### src/rtl/cpu_pkg.sv
// Shared CPU datapath types: next-PC select encoding, fetch FSM states and
// reset-vector constant, plus the jump-target concatenation helper.
package cpu_pkg;

  typedef enum logic [1:0] {
    NPC_SEQ    = 2'b00,
    NPC_BRANCH = 2'b01,
    NPC_JUMP   = 2'b10,
    NPC_JR     = 2'b11
  } npc_op_t;

  typedef enum logic [1:0] {
    S_RESET = 2'b00,
    S_REQ   = 2'b01,
    S_VALID = 2'b10,
    S_HALT  = 2'b11
  } ifu_state_t;

  localparam logic [31:0] DEFAULT_RESET_PC = 32'h0000_3000;

  // J-type target: keep the 256 MB region of the delay-slot address.
  function automatic logic [31:0] jump_target(input logic [31:0] pc_plus4,
                                              input logic [25:0] instr_idx);
    return {pc_plus4[31:28], instr_idx, 2'b00};
  endfunction

endpackage

### src/rtl/ifu_fetch_npc_calc.sv
// Combinational next-PC selection for the fetch unit (module npc_calc).
// Branch offsets are word offsets, sign-extended upstream by the extend unit.
module npc_calc
  import cpu_pkg::*;
(
  input  logic [31:0] pc_plus4_i,
  input  logic [1:0]  npc_op_i,
  input  logic        branch_taken_i,
  input  logic [31:0] ext_out_i,
  input  logic [25:0] instr_idx_i,
  input  logic [31:0] jr_target_i,
  output logic [31:0] npc_o
);

  logic signed [31:0] br_off;
  logic [31:0]        br_target;

  assign br_off    = signed'(ext_out_i) <<< 2;
  assign br_target = pc_plus4_i + unsigned'(br_off);

  always_comb begin
    npc_o = pc_plus4_i;
    case (npc_op_t'(npc_op_i))
      NPC_SEQ:    npc_o = pc_plus4_i;
      NPC_BRANCH: npc_o = branch_taken_i ? br_target : pc_plus4_i;
      NPC_JUMP:   npc_o = jump_target(pc_plus4_i, instr_idx_i);
      NPC_JR:     npc_o = jr_target_i;
      default:    npc_o = pc_plus4_i;
    endcase
  end

endmodule

### src/rtl/ifu_fetch.sv
// Instruction fetch unit: PC register, imem request/ack handshake, next-PC update.
// Optional misaligned-JR trap enabled by defining IFU_MISALIGN_TRAP_EN.
module ifu_fetch
  import cpu_pkg::*;
#(
  parameter logic [31:0] RESET_PC = DEFAULT_RESET_PC
) (
  input  logic        clk,
  input  logic        rst_n,
  output logic        imem_req,
  output logic [31:0] imem_addr,
  input  logic        imem_ack,
  input  logic [31:0] imem_rdata,
  output logic [31:0] instr,
  output logic [15:0] imm16,
  output logic        instr_valid,
  output logic [31:0] pc,
  output logic [31:0] pc_plus4,
  input  logic        stall,
  input  logic [1:0]  npc_op,
  input  logic        branch_taken,
  input  logic [31:0] ext_out,
  input  logic [31:0] jr_target,
  output logic        misalign_fault
);

  ifu_state_t  state_q, state_d;
  logic [31:0] pc_q, pc_d;
  logic [31:0] instr_q, instr_d;
  logic [31:0] pc_plus4_w;
  logic [31:0] npc_w;

  assign pc_plus4_w = pc_q + 32'd4;

  npc_calc u_npc_calc (
    .pc_plus4_i     (pc_plus4_w),
    .npc_op_i       (npc_op),
    .branch_taken_i (branch_taken),
    .ext_out_i      (ext_out),
    .instr_idx_i    (instr_q[25:0]),
    .jr_target_i    (jr_target),
    .npc_o          (npc_w)
  );

`ifdef IFU_MISALIGN_TRAP_EN
  logic fault_q, fault_d;

  always_comb begin
    state_d = state_q;
    pc_d    = pc_q;
    instr_d = instr_q;
    fault_d = fault_q;
    case (state_q)
      S_RESET: state_d = S_REQ;
      S_REQ: begin
        if (imem_ack) begin
          instr_d = imem_rdata;
          state_d = S_VALID;
        end
      end
      S_VALID: begin
        if (!stall) begin
          // Only JR can land here misaligned; the PC keeps the offending JR address.
          if (npc_w[1:0] != 2'b00) begin
            fault_d = 1'b1;
            state_d = S_HALT;
          end else begin
            pc_d    = npc_w;
            state_d = S_REQ;
          end
        end
      end
      S_HALT:  state_d = S_HALT;
      default: state_d = S_RESET;
    endcase
  end

  always_ff @(posedge clk or negedge rst_n) begin
    if (!rst_n) begin
      fault_q <= 1'b0;
    end else begin
      fault_q <= fault_d;
    end
  end

  assign misalign_fault = fault_q;
`else
  always_comb begin
    state_d = state_q;
    pc_d    = pc_q;
    instr_d = instr_q;
    case (state_q)
      S_RESET: state_d = S_REQ;
      S_REQ: begin
        if (imem_ack) begin
          instr_d = imem_rdata;
          state_d = S_VALID;
        end
      end
      S_VALID: begin
        if (!stall) begin
          pc_d    = npc_w & ~32'd3;
          state_d = S_REQ;
        end
      end
      default: state_d = S_RESET;
    endcase
  end

  assign misalign_fault = 1'b0;
`endif

  always_ff @(posedge clk or negedge rst_n) begin
    if (!rst_n) begin
      state_q <= S_RESET;
      pc_q    <= RESET_PC;
      instr_q <= 32'd0;
    end else begin
      state_q <= state_d;
      pc_q    <= pc_d;
      instr_q <= instr_d;
    end
  end

  assign imem_req    = (state_q == S_REQ);
  assign instr_valid = (state_q == S_VALID);
  assign imem_addr   = pc_q;
  assign pc          = pc_q;
  assign pc_plus4    = pc_plus4_w;
  assign instr       = instr_q;
  assign imm16       = instr_q[15:0];

endmodule

### config.mk
export PLATFORM = asap7
export DESIGN_NAME = ifu_fetch
export DESIGN_NICKNAME = d
export VERILOG_FILES = /design/src/rtl/cpu_pkg.sv /design/src/rtl/ifu_fetch_npc_calc.sv /design/src/rtl/ifu_fetch.sv
export SDC_FILE = /design/constraint.sdc
export NUM_CORES = 1
export LEC_CHECK = 0
export ABC_AREA = 1
export BUFFER_PORTS_ARGS = -buffer_cell BUFx4_ASAP7_75t_R
export CORE_ASPECT_RATIO = 1.2
export CORE_UTILIZATION = 36
export CORNER = TC
export DETAILED_ROUTE_END_ITERATION = 8
export SLEW_MARGIN = 20
export SYNTH_ARGS = -nofsm -noshare
export SYNTH_HDL_FRONTEND = slang
export SYNTH_SLANG_ARGS = --single-unit
### constraint.sdc
# times in ps, capacitances in fF
create_clock -name clk -period 1090 [get_ports clk]
set_input_delay 109 -clock clk [delete_from_list [all_inputs] [get_ports clk]]
set_output_delay 109 -clock clk [all_outputs]
set_load 3 [all_outputs]
==> out/metrics.cfg, run 1 <==
[setup_path]
cp-start-kind = flip-flop
worst-endpoint-required_ps = 981
critical_path_class = flip-flop to output port
crit_fanout = 8
critical_path_arrival_ps = 451
kind_of_capture_point_of_the_worst_setup_path = output port

[global_route]
grt_use_m3_pct = 18.37
grt_use_m4_pct = 3.621
grt_first_pass_wirelength_mm = 4.590
grt_overflow_total = 0
m2_usage_pct = 21.29
grt_pass1_vias = 8545
grt_max_degree = 66
gr-max-usage-layer = M2
grt.total_usage_pct = 9.513

[floorplan]
die_w_um = 18.03
placeableCoreArea_sq_um = 302.1
dieHeight_um = 21.24
placement_rows = 70
die_area_sq_um = 382.9
top_level_ports = 250
initial_utilization_pct = 36.75

[placement]
portBuffers = 238
dpl.hpwl_mm = 2.572
place_inst = 1354
gp_routability_congestion = 0.6002
post-place-ws_ps = 560.7

[power]
power.switching_uw = 478.8
p_sw_share_pct = 50.64
power-per-cell-area_mw_per_mm2 = 6812
pwr-share-comb_pct = 77.0
post-layout-total-power_uw = 945.5
power.share.sequential_pct = 17.1
vdd.ir_drop.worst_uv = 1847
p_leak_nw = 101.0
internal-power_uw = 466.6
clock_power_share_pct = 5.9

[final_layout]
final_common_cell = BUFx4_ASAP7_75t_R
nNetsFinal = 1332
final_cell_count_no_fill = 1371
layout_common_cells = BUFx4_ASAP7_75t_R (247), INVx1_ASAP7_75t_R (164), NOR2x1_ASAP7_75t_R (127), NAND2x1_ASAP7_75t_R (112), AO21x1_ASAP7_75t_R (79)
layout-area-overhead-vs-synth_pct = 25.02
fin_util_pct = 45.95
final_layout_size_suffix_gt1_share_pct = 33.14
diode_insertion_count_for_antenna_repair = 0

[sta]
setup-tns-final_ps = 0
finalHoldViolCount = 0
fin_ws_ps = 529.7
worst-slew-pin-transition_ps = 199.1
max-slew-margin-rel_pct = 37.78
achievable-frequency_ghz = 1.785
setup_viol_count_final = 0
period_minus_slack_ps = 560.3
timing_max_transition_violations_final = 0
skew_ps = 5.136
period_share_pct = 51.40
grt_setup_unrepaired = false

[clock_tree]
cts.hold.buffers_added = 0
clk_transition_reported_paths_ps = 21
cts_post_setup_buffers_inserted = 0
clk_latency_ps = 63
h_tree_levels = 3
tritoncts_clock_tree = done
cts_resized = 0
cts_sinks = 64
root_buffer = BUFx4_ASAP7_75t_R
cts_made_buffers = 9
cts-root-to-sink-buffers = 2

[logic_synthesis]
synth_area_per_cell_sq_um = 0.1127
synth_top_area_cell = DFFASRHQNx1_ASAP7_75t_R
warning_count_from_the_yosys_run = 1
syn_inst = 985
ys_seq_area_share_pct = 21.85
yosys_register_bits = 64
synth.top_cell.area_share_pct = 21.85
mappedNetlistArea_sq_um = 111.0
synthDistinctLibCells = 37
synth.top_cells.by_area = DFFASRHQNx1_ASAP7_75t_R (22%), NOR2x1_ASAP7_75t_R (10%), NAND2x1_ASAP7_75t_R (8.8%)

[detailed_routing]
drt_first_pass_iters = 4
post_drt_wl_per_cell_um = 2.201
drcViolationCount = 0
via_per_inst = 6.619
via_count = 9074
first_iter_violations = 137
drt.antenna.violating_nets = 0
routed_wl_mm = 3.017

[outcome]
outcome = completed

[flow_run]
drv_cap = 0

[worst_hold_path]
hold_path_class = input port to asynchronous set/reset pin

[cell type report]
class	instances	area [sq um]
clock buffer	14	1.779
clock inverter	1	0.07290
fill	1748	163.3
inverter	167	7.363
multi-input combinational	671	73.29
sequential	64	24.26
tap	140	4.082
tie	71	3.106
timing repair buffer	243	24.84
[per-stage QoR]
step | hold WS [ps] | instance area [sq um]
4_1_cts | 69.25 | 138.5
5_1_grt | 64.62 | 138.8
3_5_place_dp | 69.61 | 136.7
2_1_floorplan | 65.82 | 114.0
6_report | 66.13 | 138.8
3_3_place_gp | 69.88 | 136.7
[layer usage]
| metal | up-vias | routed length, um |
|---|---|---|
| M7 | - | 0 |
| M2 | 4877 | 1137 |
| M6 | 0 | 0 |
| M1 | 3517 | - |
| M3 | 517 | 1404 |
| M5 | 0 | 163 |
| M4 | 163 | 311 |
[power groups by stage]
stage / Combinational (mW) / Clock, mW / Sequential, mW
floorplan: 0.558 / 0 / 0.155
global placement: 0.729 / 0 / 0.163
detailed placement: 0.730 / 0 / 0.164
CTS: 0.733 / 0.0565 / 0.162
global route: 0.762 / 0.0587 / 0.165
finish: 0.728 / 0.0558 / 0.161
[path summary, 6_finish.rpt]
path / depth (start not counted) / start / end / slack [ps]
min in group clk: 1 / imem_addr[8]$_DFFE_PN0P_ / imem_addr[8]$_DFFE_PN0P_ / 70
min reg2reg: 1 / imem_addr[8]$_DFFE_PN0P_ / imem_addr[8]$_DFFE_PN0P_ / 70
max reg2reg: 16 / imem_addr[2]$_DFFE_PN0P_ / imem_addr[21]$_DFFE_PN0P_ / 563
min: 1 / rst_n / instr[23]$_DFFE_PN0P_ / 66
max: 8 / imem_addr[2]$_DFFE_PN0P_ / pc_plus4[31] / 530
max in group asynchronous: 1 / rst_n / imem_addr[13]$_DFFE_PN1P_ / 929
[state kept, by name, summed over array words and instances, names as in the netlist]
signal     count
instr         32
imem_addr     30
state_q        2
[cells in the mapped netlist, drive strengths merged]
cell type,n
INV,167
NOR2,138
NAND2,122
BUF,81
AO21,79
OAI21,71
AOI21,66
DFFASRHQN,64
XOR2,38
AND2,26
OA21,21
OA211,17
NAND3,14
AOI22,13
AO221,11
XNOR2,11
AND3,9
NOR3,9
OA22,9
AOI221,5
MAJ,3
AO22,2
FA,2
OR2,2
OR3,2
AOI211,1
TIEHI,1
TIELO,1
[worst max-delay path: stages (launching register included)]
cell and delay (ps):
DFFASRHQNx1_ASAP7_75t_R 96, NOR2x2_ASAP7_75t_R 36, NAND2x2_ASAP7_75t_R 32, NOR2x2_ASAP7_75t_R 34, NAND2x2_ASAP7_75t_R 30, NOR2x2_ASAP7_75t_R 35, AND3x1_ASAP7_75t_R 41, XOR2x2_ASAP7_75t_R 47
BUFx4_ASAP7_75t_R 30
[cell families after synthesis]
logic type	share of synthesized area, %
buf+inv	12.06
compound gates	29.98
xor+xnor	7.104
fa+ha+maj	0.7223
simple gates	28.21
other cells	0.07879
flops	21.85
No activity file was read; power rests on OpenSTA's default activity.
==> run 2: changes to the inputs <==
clock period = 535 ps   (was 1090 ps; I/O delays follow)
==> out/metrics.cfg, run 2 (same netlist as run 1, synthesis figures left out) <==
[outcome]
outcome = completed  ; unchanged

[setup_path]
cp_slowest_stage_delay_ps = 76  ; was 96 ps
critical_path_class = flip-flop to flip-flop  ; was flip-flop to output port
timing.critical_path.depth = 16  ; was 8
crit_fanout = 8  ; unchanged
critPathTopFamily = simple AND/OR/NAND/NOR gates  ; unchanged
cp-startpoint = imem_addr[6]$_DFFE_PN0P_  ; was imem_addr[2]$_DFFE_PN0P_
cp-start-kind = flip-flop  ; unchanged
critical_path_arrival_ps = 547  ; was 451 ps
path_cells = NOR2x1 > NAND2x1 > NOR2x2 > NAND2x2 > NOR2x2 > NAND2x2 > NAND2x2 > XOR2x2 > NAND2x2 > NOR2x1 > NAND2x1 > AOI211x1 > NOR2x1 > AND2x2 > OAI21x1 > AOI21x1  ; was NOR2x2 > NAND2x2 > NOR2x2 > NAND2x2 > NOR2x2 > AND3x1 > XOR2x2 > BUFx4
rr_endpoint = imem_addr[28]$_DFFE_PN0P_  ; was imem_addr[21]$_DFFE_PN0P_
kind_of_capture_point_of_the_worst_setup_path = flip-flop  ; was output port
worstSetupEndpoint = imem_addr[28]$_DFFE_PN0P_  ; was pc_plus4[31]
worst-endpoint-required_ps = 581  ; was 981 ps
cpMostUsedCell = NAND2x2_ASAP7_75t_R  ; was NOR2x2_ASAP7_75t_R
reg2reg_from = imem_addr[6]$_DFFE_PN0P_  ; was imem_addr[2]$_DFFE_PN0P_
critical_path.slowest_cell = DFFASRHQNx1_ASAP7_75t_R  ; unchanged
r2r_cells = 16  ; unchanged
number_of_buffer_and_inverter_instances_along_the_worst_setup_path = 0  ; was 1
regToRegSetupSlack_ps = 34  ; was 563 ps

[final_layout]
largest_register_ff_count = 32  ; unchanged
layout_common_cells = BUFx4_ASAP7_75t_R (247), INVx1_ASAP7_75t_R (164), NOR2x1_ASAP7_75t_R (127), NAND2x1_ASAP7_75t_R (112), AO21x1_ASAP7_75t_R (79)  ; unchanged
fin_util_pct = 46.08  ; was 45.95%
final_layout_size_suffix_gt1_share_pct = 33.47  ; was 33.14%
final_common_cell = BUFx4_ASAP7_75t_R  ; unchanged
final_cell_count_no_fill = 1377  ; was 1371
layout-area-overhead-vs-synth_pct = 25.38  ; was 25.02%
diode_insertion_count_for_antenna_repair = 0  ; unchanged
nNetsFinal = 1337  ; was 1332

[power]
power.switching_uw = 979.7  ; was 478.8 uW
p_leak_nw = 101.3  ; was 101.0 nW
power.share.sequential_pct = 16.7  ; was 17.1%
clock_power_share_pct = 6.0  ; was 5.9%
power-per-cell-area_mw_per_mm2 = 13890  ; was 6812 mW/mm^2
internal-power_uw = 954.1  ; was 466.6 uW
vdd.ir_drop.worst_uv = 3654  ; was 1847 uV
pwr-share-comb_pct = 77.3  ; was 77.0%
p_sw_share_pct = 50.66  ; was 50.64%

[floorplan]
placeableCoreArea_sq_um = 302.1  ; unchanged
initial_utilization_pct = 36.75  ; unchanged
die_area_sq_um = 382.9  ; unchanged
dieHeight_um = 21.24  ; unchanged
placement_rows = 70  ; unchanged
die_w_um = 18.03  ; unchanged
top_level_ports = 250  ; unchanged

[clock_tree]
cts_resized = 0  ; unchanged
clk_latency_ps = 63  ; about the same
clk_transition_reported_paths_ps = 23  ; was 21 ps
cts_post_setup_buffers_inserted = 0  ; unchanged
cts-root-to-sink-buffers = 2  ; unchanged
h_tree_levels = 3  ; unchanged
cts_made_buffers = 9  ; unchanged
cts_sinks = 64  ; unchanged
tritoncts_clock_tree = done  ; unchanged
cts.hold.buffers_added = 0  ; unchanged
root_buffer = BUFx4_ASAP7_75t_R  ; unchanged

[global_route]
grt_first_pass_wirelength_mm = 4.594  ; was 4.590 mm
grt_overflow_total = 0  ; unchanged
grt_max_degree = 66  ; unchanged
gr-max-usage-layer = M2  ; unchanged
grt.total_usage_pct = 9.586  ; was 9.513%
grt_use_m4_pct = 3.785  ; was 3.621%
m2_usage_pct = 20.87  ; was 21.29%
grt_pass1_vias = 8507  ; was 8545
grt_use_m3_pct = 18.98  ; was 18.37%

[detailed_routing]
route.layer.m2.wl_mm = 1.139  ; was 1.137 mm
wl_m4_um = 319  ; was 311 um
first_iter_violations = 165  ; was 137
via_per_inst = 6.602  ; was 6.619
routed_wl_mm = 3.056  ; was 3.017 mm
via_count = 9091  ; was 9074
drt_first_pass_iters = 4  ; unchanged
post_drt_wl_per_cell_um = 2.219  ; was 2.201 um
drt.antenna.violating_nets = 0  ; unchanged
m3_wirelength_mm = 1.437  ; was 1.404 mm
drcViolationCount = 0  ; unchanged

[sta]
achievable-frequency_ghz = 1.996
finalHoldViolCount = 0  ; unchanged
timing_max_transition_violations_final = 0  ; unchanged
skew_ps = 4.435  ; was 5.136 ps
period_minus_slack_ps = 501.0
period_share_pct = 93.64
grt_setup_unrepaired = false  ; unchanged
setup_viol_count_final = 0  ; unchanged
worst-slew-pin-transition_ps = 203.5  ; was 199.1 ps
max-slew-margin-rel_pct = 36.42  ; was 37.78%
setup-tns-final_ps = 0  ; unchanged
fin_ws_ps = 34.02  ; was 529.7 ps

[flow_run]
drv_cap = 0  ; unchanged

[worst_hold_path]
hold_path_class = input port to asynchronous set/reset pin  ; unchanged

[placement]
portBuffers = 238  ; unchanged
post-place-ws_ps = 30.71  ; was 560.7 ps
dpl.hpwl_mm = 2.622  ; was 2.572 mm
place_inst = 1361  ; was 1354
gp_routability_congestion = 0.6083  ; was 0.6002

## run 2: changes by cell type in the layout (fill, tap and decap cells not counted), sizes merged
cell,delta
BUF,+4
INV,+2
## run 2: how the worst min path moves through the flow
stage	startpoint	to	slack, ps	cells after the start
after floorplan	rst_n	imem_addr[12]$_DFFE_PN1P_	27	0
after global routing	rst_n	instr[31]$_DFFE_PN0P_	8	1
after global placement	imem_addr[10]$_DFFE_PN0P_	imem_addr[10]$_DFFE_PN0P_	70	1
final	rst_n	imem_addr[31]$_DFFE_PN0P_	7	1
after CTS	imem_rdata[31]	instr[31]$_DFFE_PN0P_	13	2
after detailed placement	imem_addr[10]$_DFFE_PN0P_	imem_addr[10]$_DFFE_PN0P_	70	1
## run 2: routing by layer
layer	share of wire [%]	vias to the layer above
M7	0	-
M6	0	0
M5	5.2	2
M4	10	166
M3	47	513
M2	37	4881
M1	-	3529
## run 2: through the flow
| step | hold slack, ps | power, mW | instance area, sq um |
|---|---|---|---|
| 6_report | 6.658 | 1.934 | 139.2 |
| 3_3_place_gp | 69.66 | 1.824 | 137.3 |
| 3_5_place_dp | 69.86 | 1.828 | 137.3 |
| 5_1_grt | 7.758 | 2.015 | 139.2 |
| 4_1_cts | 12.77 | 1.947 | 139.2 |
| 2_1_floorplan | 26.83 | 1.453 | 114.0 |
## run 2: power groups by stage
stage | Clock [mW] | Sequential (mW) | Combinational [mW]
2_1_floorplan | 0 | 0.316 | 1.14
3_3_place_gp | 0 | 0.327 | 1.50
3_5_place_dp | 0 | 0.328 | 1.50
4_1_cts | 0.117 | 0.324 | 1.51
5_1_grt | 0.122 | 0.329 | 1.56
6_report | 0.117 | 0.323 | 1.49
## run 2: area by class of cell
class,count,area (sq um)
timing repair buffer,248,25.17
sequential,64,24.26
fill,1712,162.9
tie,71,3.106
clock inverter,3,0.2333
inverter,167,7.363
tap,140,4.082
multi-input combinational,671,73.29
clock buffer,13,1.706
==> run 3: changes to the inputs <==
PLACE_DENSITY_LB_ADDON = 0.2   (was unset)
clock period = 590 ps   (was 535 ps; I/O delays follow)
==> out/metrics.cfg, run 3 (same netlist as run 1, synthesis figures left out) <==
[power]
p_sw_share_pct = 50.98  ; was 50.66%
internal-power_uw = 854.8  ; was 954.1 uW
power.switching_uw = 889.1  ; was 979.7 uW
pwr-share-comb_pct = 77.4  ; was 77.3%
power.share.sequential_pct = 17.0  ; was 16.7%
p_leak_nw = 101.1  ; was 101.3 nW
clock_power_share_pct = 5.6  ; was 6.0%
vdd.ir_drop.worst_uv = 3573  ; was 3654 uV
power-per-cell-area_mw_per_mm2 = 12560  ; was 13890 mW/mm^2

[final_layout]
final_common_cell = BUFx4_ASAP7_75t_R  ; unchanged
layout-area-overhead-vs-synth_pct = 25.11  ; was 25.38%
largest_register_ff_count = 32  ; unchanged
layout_common_cells = BUFx4_ASAP7_75t_R (247), INVx1_ASAP7_75t_R (164), NOR2x1_ASAP7_75t_R (127), NAND2x1_ASAP7_75t_R (112), AO21x1_ASAP7_75t_R (79)  ; unchanged
diode_insertion_count_for_antenna_repair = 0  ; unchanged
final_layout_size_suffix_gt1_share_pct = 33.31  ; was 33.47%
nNetsFinal = 1334  ; was 1337

[placement]
gp_routability_congestion = 0.6075  ; was 0.6083
portBuffers = 238  ; unchanged
post-place-ws_ps = 69.43  ; was 30.71 ps
dpl.hpwl_mm = 2.589  ; was 2.622 mm

[sta]
worst-slew-pin-transition_ps = 203.2  ; was 203.5 ps
skew_ps = 4.301  ; was 4.435 ps
period_minus_slack_ps = 519.4  ; was 501.0 ps
fin_ws_ps = 70.61  ; was 34.02 ps
setup-tns-final_ps = 0  ; unchanged
period_share_pct = 88.03  ; was 93.64%
grt_setup_unrepaired = false  ; unchanged
setup_viol_count_final = 0  ; unchanged
finalHoldViolCount = 0  ; unchanged
max-slew-margin-rel_pct = 36.51  ; was 36.42%
timing_max_transition_violations_final = 0  ; unchanged
achievable-frequency_ghz = 1.925  ; was 1.996 GHz

[clock_tree]
tritoncts_clock_tree = done  ; unchanged
cts_sinks = 64  ; unchanged
clk_transition_reported_paths_ps = 23  ; about the same
cts_resized = 0  ; unchanged
root_buffer = BUFx4_ASAP7_75t_R  ; unchanged
cts.hold.buffers_added = 0  ; unchanged
cts_made_buffers = 9  ; unchanged
cts-root-to-sink-buffers = 2  ; unchanged
cts_post_setup_buffers_inserted = 0  ; unchanged
clk_latency_ps = 65  ; was 63 ps
h_tree_levels = 3  ; unchanged

[global_route]
grt.total_usage_pct = 9.518  ; was 9.586%
grt_pass1_vias = 8526  ; was 8507
grt_first_pass_wirelength_mm = 4.563  ; was 4.594 mm
grt_overflow_total = 0  ; unchanged
grt_max_degree = 66  ; unchanged

[setup_path]
cp_slowest_stage_delay_ps = 85  ; was 76 ps
worst-endpoint-required_ps = 636  ; was 581 ps
critical_path.slowest_cell = DFFASRHQNx1_ASAP7_75t_R  ; unchanged
path_cells = NOR2x1 > NAND2x1 > NOR2x2 > NAND2x2 > NOR2x2 > AOI21x1 > NOR3x1 > NOR2x1 > AND2x2 > INVx2 > NOR3x1 > OAI21x1 > NAND2x1 > AND2x2 > OAI21x1 > AOI21x1  ; was NOR2x1 > NAND2x1 > NOR2x2 > NAND2x2 > NOR2x2 > NAND2x2 > NAND2x2 > XOR2x2 > NAND2x2 > NOR2x1 > NAND2x1 > AOI211x1 > NOR2x1 > AND2x2 > OAI21x1 > AOI21x1
kind_of_capture_point_of_the_worst_setup_path = flip-flop  ; unchanged
cp-start-kind = flip-flop  ; unchanged
crit_fanout = 8  ; unchanged
critical_path_class = flip-flop to flip-flop  ; unchanged
critical_path_arrival_ps = 566  ; was 547 ps

[worst_hold_path]
hold_path_class = input port to asynchronous set/reset pin  ; unchanged

[outcome]
outcome = completed  ; unchanged

[floorplan]
die_area_sq_um = 382.9  ; unchanged
initial_utilization_pct = 36.75  ; unchanged
placement_rows = 70  ; unchanged
dieHeight_um = 21.24  ; unchanged
die_w_um = 18.03  ; unchanged
placeableCoreArea_sq_um = 302.1  ; unchanged
top_level_ports = 250  ; unchanged

[detailed_routing]
m3_wirelength_mm = 1.420  ; was 1.437 mm
post_drt_wl_per_cell_um = 2.218  ; was 2.219 um
routed_wl_mm = 3.047  ; was 3.056 mm
drcViolationCount = 0  ; unchanged
via_per_inst = 6.640  ; was 6.602
first_iter_violations = 160  ; was 165
drt_first_pass_iters = 4  ; unchanged
via_count = 9123  ; was 9091
wl_m4_um = 311  ; was 319 um
drt.antenna.violating_nets = 0  ; unchanged
route.layer.m2.wl_mm = 1.156  ; was 1.139 mm

[flow_run]
drv_cap = 0  ; unchanged

[run 3: cell types whose count changed in the layout (fill, tap and decap cells not counted), sizes merged]
cell	change
BUF	-4
INV	+1
[run 3: worst max-delay path: cells and delay by family, from the launching register on]
family	cells	cell delay, ps
and+or+nand+nor	11	330
AOI/OAI and AO/OA	4	66
buffers and inverters	1	12
DFF	1	85
[run 3: layout make-up]
cell class,instances,area [sq um]
Multi-Input combinational cell,671,73.29
Tap cell,140,4.082
Clock buffer,12,1.473
Clock inverter,4,0.3062
Fill cell,1752,163.2
Timing Repair Buffer,245,25.02
Sequential cell,64,24.26
Inverter,167,7.363
Tie cell,71,3.106
[run 3: power by group through the flow]
stage / registers, mW / logic [mW] / clock network, mW
after floorplan: 0.286 / 1.03 / 0
after global placement: 0.299 / 1.35 / 0
after detailed placement: 0.300 / 1.35 / 0
after CTS: 0.296 / 1.36 / 0.0997
after global routing: 0.302 / 1.41 / 0.104
final: 0.296 / 1.35 / 0.0982
[run 3: metal layers]
layer / vias to the layer above / track usage (%) / share of wire [%]
M1: 3522 / - / -
M6: 0 / 0 / 0
M5: 0 / 3.382 / 5.2
M3: 509 / 18.45 / 47
M2: 4926 / 20.96 / 38
M7: - / 0 / 0
M4: 166 / 3.897 / 10
[run 3: path summary, 6_finish.rpt]
kind	start	endpoint	slack (ps)	cells past startpoint
max	imem_addr[7]$_DFFE_PN0P_	imem_addr[31]$_DFFE_PN0P_	71	16
min	rst_n	instr[31]$_DFFE_PN0P_	14	1
max reg2reg	imem_addr[7]$_DFFE_PN0P_	imem_addr[31]$_DFFE_PN0P_	71	16
min reg2reg	imem_addr[10]$_DFFE_PN0P_	imem_addr[10]$_DFFE_PN0P_	70	1
max in group asynchronous	rst_n	imem_addr[13]$_DFFE_PN1P_	475	1
min in group clk	imem_rdata[3]	instr[3]$_DFFE_PN0P_	19	2
[run 3: stage by stage]
| stage | hold WS (ps) | utilization, % | std cells | power (mW) | cell area (sq um) |
|---|---|---|---|---|---|
| 6_report | 14.23 | 45.98 | 1374 | 1.744 | 138.9 |
| 5_1_grt | 12.65 | 45.98 | 1374 | 1.815 | 138.9 |
| 4_1_cts | 16.04 | 45.88 | 1372 | 1.753 | 138.6 |
| 3_5_place_dp | 70.09 | 45.29 | 1356 | 1.652 | 136.8 |
| 3_3_place_gp | 69.78 | 45.29 | 1356 | 1.648 | 136.8 |
| 2_1_floorplan | 32.33 | - | 1054 | 1.317 | 114.0 |
